## src/rtl/flight_cntrl_pkg.sv

```systemverilog
// flght_pkg: shared constants and saturation helper for the attitude controller.
package flght_pkg;
  localparam logic [12:0] MIN_RUN_SPEED = 13'h2C0;
  localparam logic [10:0] CAL_SPEED = 11'h1B0;
  localparam logic signed [9:0] D_MULT = 10'sd7;
  localparam int unsigned ERR_W = 10;
  localparam int unsigned D_SAT_W = 7;
  function automatic logic signed [16:0] sat_signed(input logic signed [16:0] v, input int unsigned w);
    logic signed [16:0] hi, lo;
    hi = (17'sd1 <<< (w - 1)) - 17'sd1;
    lo = -(17'sd1 <<< (w - 1));
    return (v > hi) ? hi : (v < lo) ? lo : v;
  endfunction
endpackage

```

## src/rtl/flight_cntrl_pd_axis.sv

```systemverilog
// pd_axis: per-axis saturated error, P term and D term over a sample history queue.
module pd_axis
  import flght_pkg::*;
#(
  parameter int D_QUEUE_DEPTH = 14
) (
  input  logic               clk,
  input  logic               rst_n,
  input  logic               vld_i,
  input  logic signed [15:0] meas_i,
  input  logic signed [15:0] desired_i,
  output logic signed [9:0]  p_o,
  output logic signed [9:0]  d_o
);
  logic signed [16:0] err;
  logic signed [9:0] err_sat;
  logic signed [10:0] diff;
  logic signed [6:0] d_sat;
  logic signed [9:0] q_q [D_QUEUE_DEPTH];
  assign err = 17'(meas_i) - 17'(desired_i);
  assign err_sat = 10'(sat_signed(err, ERR_W));
  assign p_o = (err_sat >>> 1) + (err_sat >>> 3);
  // q_q[0] is the oldest sample; the difference uses it before this edge's shift
  assign diff = 11'(err_sat) - 11'(q_q[0]);
  assign d_sat = 7'(sat_signed(17'(diff), D_SAT_W));
  assign d_o = 10'(d_sat) * D_MULT;
  always_ff @(posedge clk) begin
    if (rst_n) begin
      for (int i = 0; i < D_QUEUE_DEPTH; i++) q_q[i] <= '0;
    end else if (vld_i) begin
      for (int i = 0; i < D_QUEUE_DEPTH - 1; i++) q_q[i] <= q_q[i + 1];
      q_q[D_QUEUE_DEPTH - 1] <= err_sat;
    end
  end
endmodule

```

## src/rtl/flight_cntrl.sv

```systemverilog
// flight_cntrl: PD attitude controller mixing three axes and thrust into four motor speeds.
module flight_cntrl
  import flght_pkg::*;
#(
  parameter int D_QUEUE_DEPTH = 14
) (
  input  logic               clk,
  input  logic               rst_n,
  input  logic               vld,
  input  logic               inertial_cal,
  input  logic signed [15:0] d_ptch,
  input  logic signed [15:0] d_roll,
  input  logic signed [15:0] d_yaw,
  input  logic signed [15:0] ptch,
  input  logic signed [15:0] roll,
  input  logic signed [15:0] yaw,
  input  logic [8:0]         thrst,
  output logic [10:0]        frnt_spd,
  output logic [10:0]        bck_spd,
  output logic [10:0]        lft_spd,
  output logic [10:0]        rght_spd
);
  logic signed [9:0] p_p, d_p, p_r, d_r, p_y, d_y;
  logic signed [12:0] base, pt, rt, yt;
  logic [10:0] frnt_d, bck_d, lft_d, rght_d;
  function automatic logic [10:0] sat_out(input logic signed [12:0] v);
    return (v < 13'sd0) ? 11'd0 : (v > 13'sd2047) ? 11'd2047 : v[10:0];
  endfunction
  pd_axis #(.D_QUEUE_DEPTH(D_QUEUE_DEPTH)) u_ptch (
    .clk(clk), .rst_n(rst_n), .vld_i(vld), .meas_i(ptch), .desired_i(d_ptch), .p_o(p_p), .d_o(d_p)
  );
  pd_axis #(.D_QUEUE_DEPTH(D_QUEUE_DEPTH)) u_roll (
    .clk(clk), .rst_n(rst_n), .vld_i(vld), .meas_i(roll), .desired_i(d_roll), .p_o(p_r), .d_o(d_r)
  );
  pd_axis #(.D_QUEUE_DEPTH(D_QUEUE_DEPTH)) u_yaw (
    .clk(clk), .rst_n(rst_n), .vld_i(vld), .meas_i(yaw), .desired_i(d_yaw), .p_o(p_y), .d_o(d_y)
  );
  assign base = $signed(MIN_RUN_SPEED + {4'b0, thrst});
  assign pt = 13'(p_p) + 13'(d_p);
  assign rt = 13'(p_r) + 13'(d_r);
  assign yt = 13'(p_y) + 13'(d_y);
  always_comb begin
    frnt_d = inertial_cal ? CAL_SPEED : sat_out(base - pt - yt);
    bck_d = inertial_cal ? CAL_SPEED : sat_out(base + pt - yt);
    lft_d = inertial_cal ? CAL_SPEED : sat_out(base - rt + yt);
    rght_d = inertial_cal ? CAL_SPEED : sat_out(base + rt + yt);
  end
  always_ff @(posedge clk) begin
    if (rst_n) begin
      frnt_spd <= '0;
      bck_spd <= '0;
      lft_spd <= '0;
      rght_spd <= '0;
    end else begin
      frnt_spd <= frnt_d;
      bck_spd <= bck_d;
      lft_spd <= lft_d;
      rght_spd <= rght_d;
    end
  end
endmodule

```

## config.mk

```make
export PLATFORM = ihp-sg13g2
export DESIGN_NAME = flight_cntrl
export DESIGN_NICKNAME = d
export VERILOG_FILES = /design/src/rtl/flight_cntrl_pkg.sv /design/src/rtl/flight_cntrl_pd_axis.sv /design/src/rtl/flight_cntrl.sv
export SDC_FILE = /design/constraint.sdc
export NUM_CORES = 1
export LEC_CHECK = 0
export BUFFER_PORTS_ARGS = -buffer_cell sg13g2_buf_1
export CAP_MARGIN = 30
export CORE_ASPECT_RATIO = 0.8
export CORE_MARGIN = 18
export CORE_UTILIZATION = 47
export CTS_BUF_LIST = sg13g2_buf_8
export CTS_CLUSTER_SIZE = 4
export DETAILED_ROUTE_END_ITERATION = 8
export GPL_ROUTABILITY_DRIVEN = 1
export PLACE_DENSITY = 0.73
export SLEW_MARGIN = 15
export SYNTH_ARGS = -nofsm -noshare
export SYNTH_HDL_FRONTEND = slang
export SYNTH_SLANG_ARGS = --single-unit
```

## constraint.sdc

```tcl
create_clock -name clk -period 12.4 [get_ports clk]
set_input_delay 1.24 -clock clk [delete_from_list [all_inputs] [get_ports clk]]
set_output_delay 1.24 -clock clk [all_outputs]
set_load 0.05 [all_outputs]
```

After elaboration in Yosys (flattened, before gate mapping)
Memory sizes are Yosys's and may differ from the RTL's.
Cells that the tools add are included.
{"block": "classes", "addsub": 21, "n_mul": 3, "order_cmp": 20, "n_mux": 71, "bitwise_logic": 42, "n_reduce_logical": 4}
{"cell": "$mux 10", "count": 48}
{"cell": "$mux 9", "count": 8}
{"cell": "$gt 13x12->1 const B", "count": 4}
{"cell": "$lt 13x1->1 const B", "count": 4}
{"cell": "$gt 17x10->1 const B", "count": 3}
{"cell": "$lt 17x10->1 const B", "count": 3}
{"cell": "$sub 16x16->17", "count": 3}
{"cell": "$mux 11", "count": 4}
{"cell": "$mux 7", "count": 6}
{"cell": "$or 1x1->1", "count": 42}
{"cell": "$add 10x10->11", "count": 3}
{"cell": "$gt 11x7->1 const B", "count": 3}
{"cell": "$lt 11x7->1 const B", "count": 3}
{"cell": "$sub 10x10->11", "count": 3}
{"cell": "$add 9x7->10", "count": 3}
{"cell": "$mul 7x4->10 const B", "count": 3}
{"cell": "$add 12x11->13", "count": 2}
{"cell": "$add 13x11->13", "count": 2}
{"cell": "$sub 12x11->13", "count": 2}
{"cell": "$sub 13x11->13", "count": 2}
{"cell": "$reduce_or 3->1", "count": 4}
{"cell": "$add 10x9->11 const A", "count": 1}
{"cell": "$mux 1", "count": 5}
{"block": "totals", "register_bits": 44, "ramBits": 420, "input_bits": 109, "out_inout_bits": 44, "memories": 3}
{"memory": "u_ptch.q_q", "words": 14, "width": 10, "rd": 14, "rd_clocked_by_memory_dff": 0, "wr": 14, "line": "flight_cntrl_pd_axis.sv:19", "rtl": "logic signed [9:0] q_q [D_QUEUE_DEPTH];"}
{"memory": "u_roll.q_q", "words": 14, "width": 10, "rd": 14, "rd_clocked_by_memory_dff": 0, "wr": 14, "line": "flight_cntrl_pd_axis.sv:19"}
{"memory": "u_yaw.q_q", "words": 14, "width": 10, "rd": 14, "rd_clocked_by_memory_dff": 0, "wr": 14, "line": "flight_cntrl_pd_axis.sv:19"}

Logic depth before layout (Yosys ltp)
Gate-level depths: netlist of the first run.
{"block": "depth", "word_depth": 16, "ltp_mapped": 57, "ltp_nobuf": 33}

Modules after synthesis
A second synthesis of the first run with hierarchy kept.
{"block": "hier_totals", "cells_unflattened": 4782, "area_unflattened_um2": 63435.8}
{"mod": "pd_axis (u_ptch ...)", "n_inst": 2, "cells_per_inst": 1171, "area_per_inst_um2": 16358.2, "seq_area_each_um2": 6858.4}
{"mod": "pd_axis (u_yaw)", "n_inst": 1, "cells_per_inst": 1167, "area_per_inst_um2": 16276.2, "seq_area_each_um2": 6858.4}
{"mod": "flight_cntrl", "n_inst": 1, "cells_per_inst": 1273, "area_per_inst_um2": 14443.3, "seq_area_each_um2": 2155.5}

Worst setup path before layout of the first run
No wires, ideal clock.
{"block": "synth_path", "path_kind": "input-to-reg", "startpoint": "input d_roll[0]", "endpoint": "register lft_spd[2]", "t_arrival_ns": 6.852, "path_slack_ns": 5.431, "cell_stages": 50, "cell_sequence": "buf_4 -> nand2b_1 -> buf_4 -> a21oi_2 -> a22oi_1 -> buf_4 -> or2_1 -> buf_4 -> nor2_1 -> nor4_1 -> nand4_1 -> o21ai_1 -> a221oi_1 -> buf_4 -> buf_16 -> a221oi_1 -> nand2b_2 -> buf_4 -> (+14 left out) -> or3_1 -> a221oi_1 -> buf_4 -> nor2_1 -> mux2_1 -> nand4_1 -> xnor2_1 -> buf_4 -> xnor2_1 -> a21oi_2 -> nand4_1 -> buf_4 -> a221oi_1 -> nor3_2 -> nand2b_1 -> a221oi_1 -> buf_4 -> nor2b_2"}
{"block": "synth_via", "elab_chain_len": 14, "word_cells_on_any_way": 19}
{"element": "from (decl)", "line": "flight_cntrl.sv:12", "rtl": "input logic signed [15:0] d_roll,"}
{"element": "$sub 16x16->17 (*)", "line": "flight_cntrl_pd_axis.sv:20", "rtl": "assign err = 17'(meas_i) - 17'(desired_i);"}
{"element": "$lt 17x10->1", "line": "flight_cntrl_pkg.sv:12", "rtl": "return (v > hi) ? hi : (v < lo) ? lo : v;"}
{"element": "$mux 10", "line": "flight_cntrl_pkg.sv:12"}
{"element": "$mux 10 (*)", "line": "flight_cntrl_pkg.sv:12"}
{"element": "$sub 10x10->11", "line": "flight_cntrl_pd_axis.sv:24", "rtl": "assign diff = 11'(err_sat) - 11'(q_q[0]);"}
{"element": "$lt 11x7->1", "line": "flight_cntrl_pkg.sv:12"}
{"element": "$mux 7 (2 in a row)", "line": "flight_cntrl_pkg.sv:12"}
{"element": "$mul 7x4->10", "line": "flight_cntrl_pd_axis.sv:26", "rtl": "assign d_o = 10'(d_sat) * D_MULT;"}
{"element": "$add 10x10->11 (*)", "line": "flight_cntrl.sv:40", "rtl": "assign rt = 13'(p_r) + 13'(d_r);"}
{"element": "$sub 12x11->13 (*)", "line": "flight_cntrl.sv:45", "rtl": "lft_d = inertial_cal ? CAL_SPEED : sat_out(base - rt + yt);"}
{"element": "$add 13x11->13 (*)", "line": "flight_cntrl.sv:45"}
{"element": "$lt 13x1->1 or $gt 13x12->1 (tied branches)", "line": "flight_cntrl.sv:27", "rtl": "return (v < 13'sd0) ? 11'd0 : (v > 13'sd2047) ? 11'd2047 : v[10:0];"}
{"element": "$reduce_or 3->1 (no line) or $mux 11 (tied branches)"}
{"element": "to (signal assigned)", "line": "flight_cntrl.sv:57", "rtl": "lft_spd <= lft_d;"}
{"element": "to (decl)", "line": "flight_cntrl.sv:20", "rtl": "output logic [10:0] lft_spd,"}
Mark *: on every way between the ends. The rest lies on a longest branch, timed or not.
A chain may end at the register's enable or synchronous reset.

Worst setup path in the final report of the first run
{"block": "layout_path", "startpoint": "input d_yaw[0]", "endpoint": "register frnt_spd[7]"}
{"block": "layout_via", "elab_chain_len": 15, "word_cells_on_any_way": 19}
{"element": "from (decl)", "line": "flight_cntrl.sv:13", "rtl": "input logic signed [15:0] d_yaw,"}
{"element": "$sub 16x16->17 (*)", "line": "flight_cntrl_pd_axis.sv:20"}
{"element": "$lt 17x10->1", "line": "flight_cntrl_pkg.sv:12"}
{"element": "$mux 10", "line": "flight_cntrl_pkg.sv:12"}
{"element": "$mux 10 (*)", "line": "flight_cntrl_pkg.sv:12"}
{"element": "$sub 10x10->11", "line": "flight_cntrl_pd_axis.sv:24"}
{"element": "$lt 11x7->1", "line": "flight_cntrl_pkg.sv:12"}
{"element": "$mux 7 (2 in a row)", "line": "flight_cntrl_pkg.sv:12"}
{"element": "$mul 7x4->10", "line": "flight_cntrl_pd_axis.sv:26"}
{"element": "$add 10x10->11 (*)", "line": "flight_cntrl.sv:41", "rtl": "assign yt = 13'(p_y) + 13'(d_y);"}
{"element": "$sub 13x11->13 (*)", "line": "flight_cntrl.sv:43", "rtl": "frnt_d = inertial_cal ? CAL_SPEED : sat_out(base - pt - yt);"}
{"element": "$gt 13x12->1", "line": "flight_cntrl.sv:27"}
{"element": "$mux 11", "line": "flight_cntrl.sv:27"}
{"element": "$mux 9 (*)", "line": "flight_cntrl.sv:27"}
{"element": "$mux 9 (*)", "line": "flight_cntrl.sv:43"}
{"element": "to (signal assigned)", "line": "flight_cntrl.sv:55", "rtl": "frnt_spd <= frnt_d;"}
{"element": "to (decl)", "line": "flight_cntrl.sv:18", "rtl": "output logic [10:0] frnt_spd,"}
Marks and branches as above.

==> out/summary.txt, run 1 <==
Slew Limit Fails: 0
Synth top cells by count: nand2_1, a21oi_1, nand2b_1
RD Place Congestion: 0.510
height of the die: 379 um
gr usage total: 0.0925
relative slew slack: 0.721
area share of the largest cell type after synthesis: 0.330
Routed Antenna Nets: 0
antenna fix cells: 0
CTS tree: built
Filler cells: 8635
CP max-delay cell: nor4_1
post-synthesis instance total: 5296
Crit Path Max Fanout: 8
register area share after synthesis: 0.330
Resized cells post-CTS: 0
Worst Path Required: 12700 ps
Worst R2R Path Depth: 34
initial cell density of the core: 0.474
Synth Register Bits: 464
WL final: 129000 um
NumNets Final: 5785
post-place setup slack: 3340 ps
Worst Setup End Kind: flip-flop
worst hold path cell count: 2
die area: 0.176 mm2
Post-Route Setup TNS: 0 ps
Ys Warns: 3
CTS max path bufs: 4
Skew-Pair Late Insertion Delay: 440 ps
share of cells above drive strength 1: 0.0406
Worst Path Arrival: 9270 ps
maxcap violations: 0
Final Util: 0.503
fin crit share: 0.723
most numerous cell in the Yosys netlist: nand2_1
IO Pins: 153
status: finished, violations left
HPWL after DPL: 102000 um
Cell Rows: 90
setup violators final: 0
antenna violations before repair: 0
Peak Freq: 112 MHz
RSZ-0062 raised after global routing: no
DR vias/cell: 6.20
Clock transition at path regs: 30 ps
cell taking the most area after synthesis: dfrbpq_1
DR pass1 iterations: 5
number of library cell types mapped by synthesis: 42
most used cell, CP: o21ai_1
top_reg_cell synth: dfrbpq_1
n_taps: 0
H-Tree Depth: 5
clk root buf: buf_8
Mean Syn Cell Area: 13.0 um2
Post-Syn Area: 0.0689 mm2
CP max stage delay: 600 ps
post-layout min period: 8970 ps
P_leak: 4820 nW
PortBufs: 152
Area growth, synth to finish: 6.15%
final hold vios: 0
number of global-route vias before repair: 34.4k
Worst Tran Pin Value: 700 ps
Routed WL per cell: 22.6 um
violated checks: max-fanout violations
Setup CP Type: in -> reg
pwr/cell area: 105 mW/mm2
CTS sink cnt: 464
Hold Crit Class: reg -> reg
startpoint types: input port
TritonCTS Buffers: 165
die span in x: 464 um
Setup Buffers After CTS: 0
top cells by area, synth: dfrbpq_1, a21oi_1, nand2_1, nand2b_1, xnor2_1
Remaining DRCs: 0
Setup WS post-layout: 3430 ps
first-pass GRT wire length: 207000 um
# hold bufs at CTS: 0
via count: 35.3k
residual overflow from global routing: 0
Peak VDD IR: 6.62 mV
1st-iter DRT viols: 2230
pin count of the biggest net entering global routing: 17
core area: 0.145 mm2
Setup Skew: 28.0 ps
pins over their fanout limit: 1
[power breakdown]
part	switching [W]	internal (W)
Clock	0.000507	0.00104
Combinational	0.00250	0.00147
Sequential	0.0000128	0.00214
[placed cells by master (no fill, tap or decap), drive strengths merged]
cell	instances
a21o	103
a21oi	678
a221oi	138
a22oi	81
and2	102
and3	51
and4	27
buf	643
dfrbpq	464
inv	114
mux2	30
nand2	728
nand2b	504
nand3	138
nand3b	20
nand4	88
nor2	314
nor2b	85
nor3	116
nor4	63
o21ai	303
or2	67
or3	38
or4	34
tiehi	464
xnor2	231
xor2	62
[critical path, delay by kind of cell]
kind,cells,cell delay [ps]
buf+inv,4,660
simple gates,12,2940
compound gates,20,4240
xor+xnor,1,170
[metrics by stage]
stage / cell area, um2 / hold slack [ps] / std cells / total power, W
2_1_floorplan: 72300 / 268 / 5759 / 0.00560
3_3_place_gp: 69000 / 277 / 5509 / 0.00599
3_5_place_dp: 69000 / 281 / 5509 / 0.00605
4_1_cts: 73200 / 275 / 5686 / 0.00763
5_1_grt: 73200 / 237 / 5686 / 0.00818
6_report: 73200 / 284 / 5686 / 0.00768
[final timing paths]
path	from	endpoint	slack [ps]
min	u_yaw.q_q[4][9]	u_yaw.q_q[3][9]	280
max	d_yaw[0]	frnt_spd[7]	3430
min reg2reg	u_yaw.q_q[4][9]	u_yaw.q_q[3][9]	280
max reg2reg	u_yaw.q_q[0][0]	frnt_spd[7]	5530
[registers in the layout (all words and copies together), names as in the netlist]
| register | flops |
|---|---|
| u_ptch.q_q | 140 |
| lft_spd | 11 |
| frnt_spd | 11 |
| u_yaw.q_q | 140 |
| rght_spd | 11 |
| u_roll.q_q | 140 |
| bck_spd | 11 |
[final cells by class]
class                           count  area [um2]  share of cell area
Multi-Input combinational cell   4001       38900               0.531
Sequential cell                   464       22700               0.311
Inverter                          114         628             0.00858
Clock buffer                      177        4170              0.0571
Timing Repair Buffer              466        3380              0.0462
Tie cell                          464        3370              0.0460
[routing by layer]
metal | wire length, um | global-route usage | vias to the layer above
Metal4 | 5590 | 0.00202 | 18
Metal1 | - | - | 18400
Metal5 | 172 | 0 | -
Metal2 | 64600 | 0.220 | 15800
Metal3 | 58300 | 0.154 | 1019
[kinds of logic after synthesis]
logic type             synth area share
flip-flops                        0.330
AO/OA/AOI/OAI                     0.190
buffers and inverters             0.106
other                          0.000105
multiplexers                    0.00790
AND/OR/NAND/NOR                   0.304
XOR/XNOR                         0.0617
(Power assumes the default switching activity.)
==> run 2: changes to the inputs <==
PLACE_DENSITY = 0.76   (was 0.73)
clock period = 7.4 ns   (was 12.4 ns; I/O delays follow)
==> out/summary.txt, run 2 (synthesized netlist as in run 1, its figures left out) <==
Peak Freq: 142 MHz
antenna fix cells: 0 (unchanged)
non-filler instance count after layout: 5891 (was 5686)
Finished Cell Area: 0.0748 mm2 (was 0.0732 mm2)
height of the die: 379 um (unchanged)
H-Tree Depth: 5 (unchanged)
relative slew slack: 0.806 (was 0.721)
Hold Crit Class: reg -> reg (unchanged)
# hold bufs at CTS: 0 (unchanged)
first-pass GRT wire length: 212000 um (was 207000 um)
top layer in use: Metal5 (unchanged)
final hold vios: 0 (unchanged)
Setup CP Type: in -> reg (unchanged)
WL Metal3: 59600 um (was 58300 um)
n_taps: 0 (unchanged)
placed cells: 5603 (was 5509)
pins over their fanout limit: 1 (unchanged)
maxcap violations: 0 (unchanged)
via count: 36.5k (was 35.3k)
residual overflow from global routing: 0 (unchanged)
NumNets Final: 5990 (was 5785)
core area: 0.145 mm2 (unchanged)
clk root buf: buf_8 (unchanged)
most used cell, CP: a221oi_1 (was o21ai_1)
CTS max path bufs: 4 (unchanged)
Remaining DRCs: 0 (unchanged)
WL final: 132000 um (was 129000 um)
commonest non-fill, non-tap cells in the layout: nand2_1, a21oi_1, buf_1 (was nand2_1, a21oi_1, nand2b_1)
top flop regs: u_ptch.q_q: 140 flops, u_roll.q_q: 140 flops, u_yaw.q_q: 140 flops (unchanged)
gr usage total: 0.0943 (was 0.0925)
Area growth, synth to finish: 8.56% (was 6.15%)
die area: 0.176 mm2 (unchanged)
CP max-delay cell: a221oi_1 (was nor4_1)
startpoint types: input port (unchanged)
number of global-route vias before repair: 35.3k (was 34.4k)
status: finished, violations left (unchanged)
Skew-Pair Late Insertion Delay: 440 ps (about the same)
Setup Skew: 26.8 ps (was 28.0 ps)
Post-Route Setup TNS: 0 ps (unchanged)
Routed WL per cell: 22.5 um (was 22.6 um)
die span in x: 464 um (unchanged)
Routed Antenna Nets: 0 (unchanged)
P_leak: 4730 nW (was 4820 nW)
1st-iter DRT viols: 2190 (was 2230)
violated checks: max-fanout violations (unchanged)
initial cell density of the core: 0.474 (unchanged)
DR vias/cell: 6.19 (was 6.20)
Peak VDD IR: 14.3 mV (was 6.62 mV)
PortBufs: 152 (unchanged)
fin crit share: 0.952
setup violators final: 0 (unchanged)
Slew Limit Fails: 0 (unchanged)
pwr/cell area: 177 mW/mm2 (was 105 mW/mm2)
CTS sink cnt: 464 (unchanged)
Filler cells: 8541 (was 8635)
CP max stage delay: 320 ps (was 600 ps)
IO Pins: 153 (unchanged)
Clock transition at path regs: 30 ps (about the same)
DR pass1 iterations: 5 (unchanged)
Cell Rows: 90 (unchanged)
Crit Path Max Fanout: 7 (was 8)
Metal4 WL: 6600 um (was 5590 um)
post-layout min period: 7040 ps
Worst Path Required: 7700 ps (was 12700 ps)
Worst Setup End Kind: flip-flop (unchanged)
share of cells above drive strength 1: 0.0485 (was 0.0406)
Routed Metal2 length: 66000 um (was 64600 um)
TritonCTS Buffers: 165 (unchanged)
antenna violations before repair: 0 (unchanged)
Placed Area: 0.0697 mm2 (was 0.0690 mm2)
CTS tree: built (unchanged)
RD Place Congestion: 0.509 (was 0.510)
pin count of the biggest net entering global routing: 17 (unchanged)
HPWL after DPL: 104000 um (was 102000 um)
Worst Tran Pin Value: 487 ps (was 700 ps)
Worst Path Arrival: 7340 ps (was 9270 ps)
most common cell after layout, fill and taps aside: nand2_1 (unchanged)
-- run 2: area by class of cell --
cell class / instances / area (um2) / share of cell area
flip-flops and latches: 464 / 22700 / 0.304
repair buffers: 671 / 4990 / 0.0666
multi-input cells: 4001 / 38900 / 0.520
clock buffers: 177 / 4170 / 0.0558
tie cells: 464 / 3370 / 0.0450
inverters: 114 / 628 / 0.00839
-- run 2: where the power goes --
part | switching (W) | total, W | internal, W
sequential | 0.0000224 | 0.00362 | 0.00359
clock | 0.000853 | 0.00261 | 0.00175
combinational | 0.00435 | 0.00706 | 0.00271
-- run 2: per-layer routing --
layer	track usage	vias to the layer above
Metal1	-	18900
Metal4	0.00173	20
Metal2	0.224	16300
Metal5	0.000364	-
Metal3	0.157	1240
-- run 2: critical path, delay by kind of cell --
family | cells | cell delay (ps)
xor+xnor | 4 | 660
buf+inv | 8 | 1000
simple gates | 14 | 2290
compound gates | 15 | 2650
-- run 2: stage by stage --
stage / setup slack, ps / hold WS [ps] / util / power, W
after floorplan: 931 / 268 / - / 0.00938
after global placement: -239 / 276 / 0.479 / 0.0102
after detailed placement: -484 / 281 / 0.479 / 0.0103
after CTS: 118 / 271 / 0.508 / 0.0130
after global routing: -77.8 / 209 / 0.514 / 0.0141
final: 356 / 268 / 0.514 / 0.0133
-- run 2: repair_timing --
| action | in CTS | in global routing |
|---|---|---|
| gates resized for setup | 0 | 12 |
| pin swaps | 1 | 56 |
| setup buffers | 3 | 108 |
| setup endpoints to repair | 1 | 44 |
-- run 2: path summary, 6_finish.rpt --
path / endpoint / startpoint / depth (start not counted) / slack, ps
setup reg to reg: lft_spd[2] / u_yaw.q_q[0][1] / 35 / 1340
setup / recovery: lft_spd[2] / roll[4] / 41 / 360
hold / removal: u_roll.q_q[0][64] / u_roll.q_q[0][74] / 2 / 270
hold reg to reg: u_roll.q_q[0][64] / u_roll.q_q[0][74] / 2 / 270
==> run 3: changes to the inputs <==
PLACE_DENSITY = 0.73   (was 0.76)
clock period = 8.25 ns   (was 7.4 ns; I/O delays follow)
==> out/summary.txt, run 3 (synthesized netlist as in run 1, its figures left out) <==
commonest non-fill, non-tap cells in the layout: nand2_1, a21oi_1, buf_1 (unchanged)
relative slew slack: 0.821 (was 0.806)
HPWL after DPL: 102000 um (was 104000 um)
Setup CP Type: in -> reg (unchanged)
Worst Path Required: 8550 ps (was 7700 ps)
height of the die: 379 um (unchanged)
die span in x: 464 um (unchanged)
pin count of the biggest net entering global routing: 17 (unchanged)
n_taps: 0 (unchanged)
top layer in use: Metal5 (unchanged)
antenna fix cells: 0 (unchanged)
CP max-delay cell: xor2_1 (was a221oi_1)
via count: 35.4k (was 36.5k)
antenna violations before repair: 0 (unchanged)
fin crit share: 0.940
CTS max path bufs: 4 (unchanged)
share of cells above drive strength 1: 0.0417 (was 0.0485)
H-Tree Depth: 5 (unchanged)
setup violators final: 0 (unchanged)
DR pass1 iterations: 5 (unchanged)
Hold WS: 270 ps (was 268 ps)
reg-to-reg slack, setup: 1570 ps (was 1340 ps)
Filler cells: 8682 (was 8541)
worst hold path cell count: 2 (unchanged)
Hold Startpoint: u_roll.q_q[0][25] (was u_roll.q_q[0][74])
CTS sink cnt: 464 (unchanged)
NumNets Final: 5834 (was 5990)
maxcap violations: 0 (unchanged)
Peak VDD IR: 20.5 mV (was 14.3 mV)
gr usage total: 0.0928 (was 0.0943)
first-pass GRT wire length: 208000 um (was 212000 um)
core area: 0.145 mm2 (unchanged)
initial cell density of the core: 0.474 (unchanged)
Skew-Pair Late Insertion Delay: 450 ps (was 440 ps)
most used cell, CP: o21ai_1 (was a221oi_1)
clock power share: 0.201 (was 0.196)
Peak Freq: 129 MHz
TritonCTS Buffers: 165 (unchanged)
Routed WL per cell: 22.5 um (about the same)
Remaining DRCs: 0 (unchanged)
PortBufs: 152 (unchanged)
Hold Crit Class: reg -> reg (unchanged)
WL Metal3: 59400 um (was 59600 um)
top flop regs: u_ptch.q_q: 140 flops, u_roll.q_q: 140 flops, u_yaw.q_q: 140 flops (unchanged)
final hold vios: 0 (unchanged)
pwr/cell area: 158 mW/mm2 (was 177 mW/mm2)
number of global-route vias before repair: 34.9k (was 35.3k)
Metal4 WL: 5010 um (was 6600 um)
sw power: 0.00461 W (was 0.00523 W)
Routed Antenna Nets: 0 (unchanged)
Crit Path Max Fanout: 7 (unchanged)
RD Place Congestion: 0.513 (was 0.509)
Slew Limit Fails: 0 (unchanged)
WL final: 129000 um (was 132000 um)
Clock transition at path regs: 30 ps (about the same)
Worst Path Arrival: 8060 ps (was 7340 ps)
Worst R2R Path Depth: 35 (unchanged)
Reg-to-Reg Start: u_yaw.q_q[0][0] (was u_yaw.q_q[0][1])
share of power burned in registers: 0.278 (was 0.272)
residual overflow from global routing: 0 (unchanged)
violated checks: max-fanout violations (unchanged)
post-layout min period: 7760 ps
DR vias/cell: 6.18 (was 6.19)
Sw Share: 0.395 (was 0.393)
IO Pins: 153 (unchanged)
most common cell after layout, fill and taps aside: nand2_1 (unchanged)
Worst Setup End Kind: flip-flop (unchanged)
Area growth, synth to finish: 6.70% (was 8.56%)
Comb power frac: 0.521 (was 0.532)
Cell Rows: 90 (unchanged)
1st-iter DRT viols: 2205 (was 2190)
hold endpoint: u_roll.q_q[0][15] (was u_roll.q_q[0][64])
Setup Skew: 29.1 ps (was 26.8 ps)
startpoint types: input port (unchanged)
status: finished, violations left (unchanged)
# hold bufs at CTS: 0 (unchanged)
Worst Tran Pin Value: 450 ps (was 487 ps)
CP max stage delay: 310 ps (was 320 ps)
pins over their fanout limit: 1 (unchanged)
clk root buf: buf_8 (unchanged)
CTS tree: built (unchanged)
Routed Metal2 length: 64500 um (was 66000 um)
P_leak: 4780 nW (was 4730 nW)
Pint: 0.00704 W (was 0.00805 W)
worst reg2reg path endpoint: frnt_spd[8] (was lft_spd[2])
die area: 0.176 mm2 (unchanged)
Post-Route Setup TNS: 0 ps (unchanged)
==> run 3: cell count changes in the layout (fill, tap and decap cells not counted), moves of 2 or more <==
cell | previous run | this run
buf_1 | 627 | 509
or2_2 | 2 | 0
or2_1 | 65 | 67
a21oi_2 | 10 | 7
buf_4 | 4 | 1
a21oi_1 | 668 | 671
buf_2 | 39 | 5
==> run 3: layout make-up <==
type                    instances  area, um2  area share
clock buffers                 177       4170      0.0568
inverters                     114        628     0.00853
multi-input cells            4001      38900       0.529
flip-flops and latches        464      22700       0.309
repair buffers                515       3750      0.0510
tie cells                     464       3370      0.0458
==> run 3: timing repair <==
item                                    4_1_cts  5_1_grt
endpoints found under the setup margin        0       37
setup buffers                                 0       17
endpoints found under the hold margin         0        0
resized for setup                             0        2
==> run 3: per-layer routing <==
| metal | GRT usage | up-vias |
|---|---|---|
| Metal5 | 0 | - |
| Metal4 | 0.000997 | 32 |
| Metal3 | 0.158 | 967 |
| Metal2 | 0.218 | 15900 |
| Metal1 | - | 18500 |
==> run 3: worst max path at each step <==
stage / start / to / cells past startpoint / slack (ps)
floorplan: d_roll[0] / lft_spd[2] / 50 / 1700
global placement: d_yaw[0] / frnt_spd[8] / 38 / 360
detailed placement: d_yaw[0] / frnt_spd[8] / 38 / 100
CTS: d_yaw[0] / frnt_spd[8] / 38 / 570
global route: yaw[8] / frnt_spd[8] / 38 / -5
finish: yaw[11] / frnt_spd[8] / 37 / 490
==> run 3: worst max-delay path, delay by kind of cell <==
kind	cells	cell delay (ps)
and+or+nand+nor	12	2530
AOI/OAI and AO/OA	18	3360
buffers and inverters	5	820
xor gates and xnor gates	2	530
==> run 3: metrics by stage <==
stage	power, W	worst slack, ps	cells	cell area [um2]	utilization
detailed placement	0.00917	104	5541	69200	0.476
global placement	0.00908	365	5541	69200	0.476
finish	0.0117	492	5735	73600	0.506
floorplan	0.00841	1700	5759	72300	-
global route	0.0124	-5.44	5735	73600	0.506
CTS	0.0115	567	5718	73400	0.505
==> run 3: power groups by stage <==
| stage | clock network (W) | registers, W | logic, W |
|---|---|---|---|
| detailed placement | 0 | 0.00326 | 0.00590 |
| CTS | 0.00237 | 0.00324 | 0.00593 |
| global route | 0.00249 | 0.00324 | 0.00665 |
| floorplan | 0 | 0.00337 | 0.00504 |
| global placement | 0 | 0.00326 | 0.00582 |
| finish | 0.00234 | 0.00324 | 0.00607 |
